File: src/rtl/uart_rx_deframer.sv
// UART receive deframer: synchronises rx_serial, samples each bit at its centre using the
// oversample enable, and hands the byte and parity bit to the downstream parity checker.
//
// state  | meaning
// IDLE   | line idle, waiting for a low sample on a tick
// START  | counting to the middle of the start bit to confirm it
// DATA   | sampling DATA_WIDTH data bits, LSB first
// PARITY | sampling the parity bit
// STOP   | sampling the stop bit, then delivering the frame
module uart_rx_deframer #(
  parameter int DATA_WIDTH = 8,
  parameter int OVERSAMPLE = 16
) (
  input  logic                  clk,
  input  logic                  rst,
  input  logic                  baud_tick,
  input  logic                  rx_serial,
  output logic [DATA_WIDTH-1:0] rx_data_in,
  output logic                  rx_in,
  output logic                  parity_load,
  output logic                  stop_bit_error,
  output logic                  false_start,
  output logic                  busy
);

  localparam int SW = $clog2(OVERSAMPLE);
  localparam int BW = (DATA_WIDTH > 1) ? $clog2(DATA_WIDTH) : 1;
  localparam logic [SW-1:0] S_HALF = SW'(OVERSAMPLE / 2 - 1);
  localparam logic [SW-1:0] S_LAST = SW'(OVERSAMPLE - 1);
  localparam logic [BW-1:0] B_LAST = BW'(DATA_WIDTH - 1);

  typedef enum logic [2:0] {
    IDLE   = 3'd0,
    START  = 3'd1,
    DATA   = 3'd2,
    PARITY = 3'd3,
    STOP   = 3'd4
  } state_t;

  state_t                state_q, state_d;
  logic                  sync1_q, sync2_q;
  logic [SW-1:0]         s_cnt_q, s_cnt_d;
  logic [BW-1:0]         b_cnt_q, b_cnt_d;
  logic [DATA_WIDTH-1:0] shift_q, shift_d;
  logic                  par_q, par_d;
  logic [DATA_WIDTH-1:0] rx_data_q, rx_data_d;
  logic                  rx_in_q, rx_in_d;
  logic                  parity_load_q, parity_load_d;
  logic                  stop_err_q, stop_err_d;
  logic                  false_start_q, false_start_d;
  logic                  busy_q, busy_d;
  logic                  rxs;

  assign rxs = sync2_q;

  always_comb begin
    state_d       = state_q;
    s_cnt_d       = s_cnt_q;
    b_cnt_d       = b_cnt_q;
    shift_d       = shift_q;
    par_d         = par_q;
    rx_data_d     = rx_data_q;
    rx_in_d       = rx_in_q;
    stop_err_d    = stop_err_q;
    parity_load_d = 1'b0;
    false_start_d = 1'b0;
    if (baud_tick) begin
      case (state_q)
        IDLE: begin
          if (!rxs) begin
            state_d = START;
            s_cnt_d = '0;
          end
        end
        START: begin
          if (s_cnt_q == S_HALF) begin
            s_cnt_d = '0;
            if (!rxs) begin
              state_d = DATA;
              b_cnt_d = '0;
            end else begin
              state_d       = IDLE;
              false_start_d = 1'b1;
            end
          end else begin
            s_cnt_d = s_cnt_q + SW'(1);
          end
        end
        DATA: begin
          if (s_cnt_q == S_LAST) begin
            s_cnt_d = '0;
            shift_d = {rxs, shift_q[DATA_WIDTH-1:1]};
            if (b_cnt_q == B_LAST) state_d = PARITY;
            else                   b_cnt_d = b_cnt_q + BW'(1);
          end else begin
            s_cnt_d = s_cnt_q + SW'(1);
          end
        end
        PARITY: begin
          if (s_cnt_q == S_LAST) begin
            s_cnt_d = '0;
            par_d   = rxs;
            state_d = STOP;
          end else begin
            s_cnt_d = s_cnt_q + SW'(1);
          end
        end
        STOP: begin
          if (s_cnt_q == S_LAST) begin
            s_cnt_d       = '0;
            rx_data_d     = shift_q;
            rx_in_d       = par_q;
            stop_err_d    = ~rxs;
            parity_load_d = 1'b1;
            state_d       = IDLE;
          end else begin
            s_cnt_d = s_cnt_q + SW'(1);
          end
        end
        default: state_d = IDLE;
      endcase
    end
    busy_d = (state_d != IDLE);
  end

  always_ff @(posedge clk) begin
    if (rst) begin
      state_q       <= IDLE;
      sync1_q       <= 1'b1;
      sync2_q       <= 1'b1;
      s_cnt_q       <= '0;
      b_cnt_q       <= '0;
      shift_q       <= '0;
      par_q         <= 1'b0;
      rx_data_q     <= '0;
      rx_in_q       <= 1'b0;
      parity_load_q <= 1'b0;
      stop_err_q    <= 1'b0;
      false_start_q <= 1'b0;
      busy_q        <= 1'b0;
    end else begin
      state_q       <= state_d;
      sync1_q       <= rx_serial;
      sync2_q       <= sync1_q;
      s_cnt_q       <= s_cnt_d;
      b_cnt_q       <= b_cnt_d;
      shift_q       <= shift_d;
      par_q         <= par_d;
      rx_data_q     <= rx_data_d;
      rx_in_q       <= rx_in_d;
      parity_load_q <= parity_load_d;
      stop_err_q    <= stop_err_d;
      false_start_q <= false_start_d;
      busy_q        <= busy_d;
    end
  end

  assign rx_data_in     = rx_data_q;
  assign rx_in          = rx_in_q;
  assign parity_load    = parity_load_q;
  assign stop_bit_error = stop_err_q;
  assign false_start    = false_start_q;
  assign busy           = busy_q;

endmodule

File: config.mk
export PLATFORM = ihp-sg13g2
export DESIGN_NAME = uart_rx_deframer
export DESIGN_NICKNAME = d
export VERILOG_FILES = /design/src/rtl/uart_rx_deframer.sv
export SDC_FILE = /design/constraint.sdc
export NUM_CORES = 1
export LEC_CHECK = 0
export BUFFER_PORTS_ARGS = -buffer_cell sg13g2_buf_2
export CORE_MARGIN = 22
export CORE_UTILIZATION = 50
export CTS_BUF_LIST = sg13g2_buf_4 sg13g2_buf_8
export DETAILED_ROUTE_END_ITERATION = 12
export GPL_TIMING_DRIVEN = 0
export PLACE_DENSITY = 0.68
export SYNTH_ARGS = -nofsm -noshare
export SYNTH_HDL_FRONTEND = slang
export SYNTH_SLANG_ARGS = --single-unit
export TNS_END_PERCENT = 50
File: constraint.sdc
create_clock -name clk -period 3.4 [get_ports clk]
set_input_delay 0.34 -clock clk [delete_from_list [all_inputs] [get_ports clk]]
set_output_delay 0.34 -clock clk [all_outputs]
set_load 0.1 [all_outputs]
# Word-level counts from Yosys, hierarchy flattened
# Index checks and enable logic that the tools add are counted.
[classes]
addsub = 2
n_mul = 0
div = 0
n_lt_le_gt_ge = 0
n_eq_ne = 12
shift = 0
n_mux = 20
bitwise = 5
reduce_logical = 12
[op_table]
columns = ["op", "n"]
rows = [
  ["3-bit two-way mux", 11],
  ["3-bit case mux with 5 select lines", 1],
  ["4-bit two-way mux", 3],
  ["4-bit case mux with 3 select lines", 1],
  ["3-bit AND reduction", 4],
  ["2-bit inequality test, second input constant", 5],
  ["3-bit by 2-bit equality test with 1-bit output, second input constant", 2],
  ["3-bit equality test, second input constant", 2],
  ["3-bit case mux with 2 select lines", 1],
  ["6-bit AND reduction", 1],
  ["3-bit nonzero test", 2],
  ["3-bit OR reduction", 2],
  ["1-bit NOT", 5],
  ["4-bit by 1-bit adder with 4-bit output, second input constant", 1],
  ["4-bit by 3-bit equality test with 1-bit output, second input constant", 1],
  ["4-bit equality test, second input constant", 1],
  ["4-bit OR reduction", 1],
  ["3-bit by 1-bit adder with 3-bit output, second input constant", 1],
  ["3-bit by 1-bit equality test with 1-bit output, second input constant", 1],
  ["3-bit logical NOT", 1],
  ["1-bit two-way mux", 2],
  ["2-bit two-way mux", 1],
  ["2-bit nonzero test", 1],
]
[word_totals]
regBits = 34
latch_bits = 0
ram_bits = 0
mem_bits_ro = 0
in_bits = 4
out_inout_bits = 13
n_memories = 0

# Depth between registers and ports, before layout
[depth]
word_depth = 6
mapped_depth = 7
ltp_nobuf = 5

# Worst setup path before layout
# OpenSTA, ideal clock, no wires.
[synth_timing]
kind = "input to register"
from = "input port baud_tick"
to = "register b_cnt_q[2]"
arrival_ns = 1.215
t_required_ns = 3.276
slack_ns = 2.061
cell_stages = 6
cell_sequence = "buf_1 > inv_1 > nor4_2 > a22oi_1 > nor3_1 > o21ai_1"
[synth_via]
elab_chain_cells = 1
[synth_rtl]
columns = ["item", "line_no", "text"]
rows = [
  ["start: declaration", "16", "input logic baud_tick,"],
  ["6-bit AND reduction (no source line)", "--", ""],
  ["end signal: assignment", "146", "b_cnt_q <= b_cnt_d;"],
  ["end: declaration", "43", "logic [BW-1:0] b_cnt_q, b_cnt_d;"],
]
# Every way passes these cells.
# A chain may end at the register's enable or synchronous reset.

# Worst setup path after layout
[layout_timing]
from = "register s_cnt_q[0]"
to = "register b_cnt_q[2]"
[layout_via]
elab_chain_cells = 3
elab_cells_between_ends = 5
[layout_rtl]
columns = ["item", "line_no", "text"]
rows = [
  ["start: declaration", "42", "logic [SW-1:0] s_cnt_q, s_cnt_d;"],
  ["start signal: assignment", "145", "s_cnt_q <= s_cnt_d;"],
  ["4-bit equality test or 4-bit by 3-bit equality test with 1-bit output (tied branches)", "90, 76", ""],
  ["2-bit inequality test (no source line)", "--", ""],
  ["6-bit AND reduction (no source line) *", "--", ""],
]
# Every way passes the cells marked *; elsewhere a longest branch is shown, timed or not.

==> flow_summary.toml <==
[detailed_routing]
ant_nets = 0
via_per_inst = 5.68
drt_iter0_drc = 134
drtPass1Iterations = 4
wl_um = 5110
vias = 1453
drcViolationCount = 0
detail_route.wl_per_cell_um = 20.0

[power]
p_leak_nw = 149
pwr_density_cell_nw_per_um2 = 217
p_total_uw = 779
peakVddDrop_mv = 1.83

[worst_setup_path]
path_class = "reg -> reg"
crit_arrival_ps = 1690
reg2reg_slack_ps = 1820
cp-end-kind = "register"
crit_path_end = "b_cnt_q[2]"
cp_max_fo = 8
cp-start-kind = "register"
reg2reg_depth = 8
regToRegEndpoint = "b_cnt_q[2]"
r2r_start = "s_cnt_q[0]"
required_ps = 3500
startpoint = "s_cnt_q[0]"

[die]
die_area_um2 = 14700
start_util_pct = 51.2
taps = 0
die_h_um = 121
io_pins = 17
die_w_um = 121
coreArea_um2 = 5810
rows = 20

[sta]
drv_slew = 0
worst_clock_skew_ps = 4.61
fmax_mhz = 631
grt_setup_unrepaired = "no"
finalSetupViolCount = 0
drv_fanout = 0
worstMarginPinSlew_ps = 387
hold_viol = 0
fin_setup_tns_ps = 0
relSlewSlack_pct = 84.6
fin_crit_ps = 1580
fin_crit_sh_pct = 46.6

[cells_and_area]
areaGrowthSynthToFinish_pct = 20.5
layout-drive-gt1-share_pct = 10.5
antennaDiodeCount = 0
fin_nets = 256

[global_routing]
antenna_found_initial = 0
grt_pass1_wl_um = 8330
grt_overflow = 0
grtUsageTotal_pct = 5.38
grt_max_degree = 9
grt_pass1_vias = 1434

[synth]
synth_seq_cells = 34
synthDistinctLibCells = 27
yosysSeqAreaShare_pct = 56.0
synth_top_area_share_pct = 56.0
synth.area.top_cells = "dfrbpq_1 56%, nand2_1 9.8%, a21oi_1 9.1%, o21ai_1 3.7%, nor2_1 3.4%"
syn_area_um2 = 2980
synth_area_leader_cell = "dfrbpq_1"
ys_warn_count = 1
syn-instance-count = 183
avgSynthCellArea_um2 = 16.3

[clock_network]
path_clk_slew_ps = 40
cts_tree = "built"
numCtsBuffers = 9
cts_hold_buffers = 0
cts_num_sinks = 34
h-tree-depth = 3
cts_setup_buffers = 0
clkLatencyLatePin_ps = 220
postCtsResizedCells = 0
clockBufferDepth = 2
cts-root-buf = "buf_4"

[placement]
port_buffers = 15
dpl.hpwl_um = 3930
gp_congestion = 0.475

[run_status]
status = "completed"

[min_path]
holdCritPathClass = "in -> reg"
hp-start = "rst"

[flow_run]
cap_violations = 0
kinds of logic after synthesis:
kind of cell / after synthesis / synth area share (%)
compound gates: 46 / 14.5
buf+inv: 14 / 3.60
flops: 34 / 56.0
other cells: 1 / 0.244
simple gates: 88 / 25.7
cell type report:
| class | instances | area (um^2) |
|---|---|---|
| fillers | 329 | 2220 |
| flip-flops and latches | 34 | 1670 |
| multi-input cells | 134 | 1200 |
| tie cells | 34 | 247 |
| repair buffers | 25 | 209 |
| clock buffers | 9 | 131 |
| plain buffers | 8 | 74.4 |
| clock inverters | 6 | 32.7 |
| inverters | 6 | 32.7 |
where the power goes:
part	internal [mW]	switching [mW]
clock network	0.102	0.0930
registers	0.544	0.00293
logic	0.0105	0.0264
total	0.656	0.122
registers in the layout, indices dropped and copies added, names as in the netlist, 3 cells and up:
signal      count
state_q         3
s_cnt_q         4
shift_q         8
rx_data_in      8
b_cnt_q         3
worst max-delay path, stage by stage (launching register included):
cell	delay (ps)
dfrbpq_1	190
buf_8	70
buf_1	140
nand4_1	230
nor4_2	230
buf_1	220
a22oi_1	140
nor3_1	140
o21ai_1	80
how the worst min path moves through the flow:
stage / to / slack (ps) / depth (start not counted)
6_report: state_q[2] / 250 / 2
4_1_cts: state_q[2] / 250 / 2
3_5_place_dp: rxs / 280 / 1
2_1_floorplan: rxs / 270 / 1
5_1_grt: state_q[2] / 220 / 2
3_3_place_gp: rxs / 270 / 1
layer usage:
layer / routed length (um) / track usage [%] / vias up
Metal1: - / - / 766
Metal2: 2610 / 14.0 / 639
Metal3: 2250 / 8.25 / 48
Metal4: 258 / 0 / 0
Metal5: 0 / 0 / -
through the flow:
step           util (%)  hold WS [ps]  worst slack, ps  instances  area (um^2)
5_1_grt            61.8           222             1660        256         3590
6_report           61.8           253             1820        256         3590
3_5_place_dp       59.0           279             1820        241         3420
3_3_place_gp       57.7           274             1820        231         3350
2_1_floorplan         -           266             2060        216         3220
4_1_cts            61.8           247             1840        256         3590
cells in the mapped netlist:
| master | instances |
|---|---|
| tiehi | 1 |
| a21oi_1 | 30 |
| nor2_1 | 14 |
| a221oi_1 | 1 |
| or4_1 | 2 |
| nor4_2 | 1 |
| or3_2 | 1 |
| buf_1 | 7 |
| and3_1 | 2 |
| nor4_1 | 2 |
| a21o_1 | 2 |
| or3_1 | 3 |
| nand2_1 | 40 |
| a22oi_1 | 1 |
| nand3_1 | 4 |
| dfrbpq_1 | 34 |
| nor3_1 | 6 |
| o21ai_1 | 12 |
| and4_1 | 1 |
| or2_1 | 2 |
| nand4_1 | 2 |
| nor2b_1 | 2 |
| nand3b_1 | 1 |
| buf_8 | 1 |
| inv_1 | 6 |
| nand2b_1 | 3 |
| and2_1 | 2 |
cells in the final DEF (no fill, tap or decap), types with 4 or more instances in the layout:
cell type	instances
nand2_1	40
dfrbpq_1	34
tiehi	34
a21oi_1	30
buf_1	17
buf_2	15
nor2_1	14
inv_1	12
o21ai_1	12
buf_4	9
nor3_1	6
nand3_1	4
Note: power is estimated with default switching activity, not from simulation.
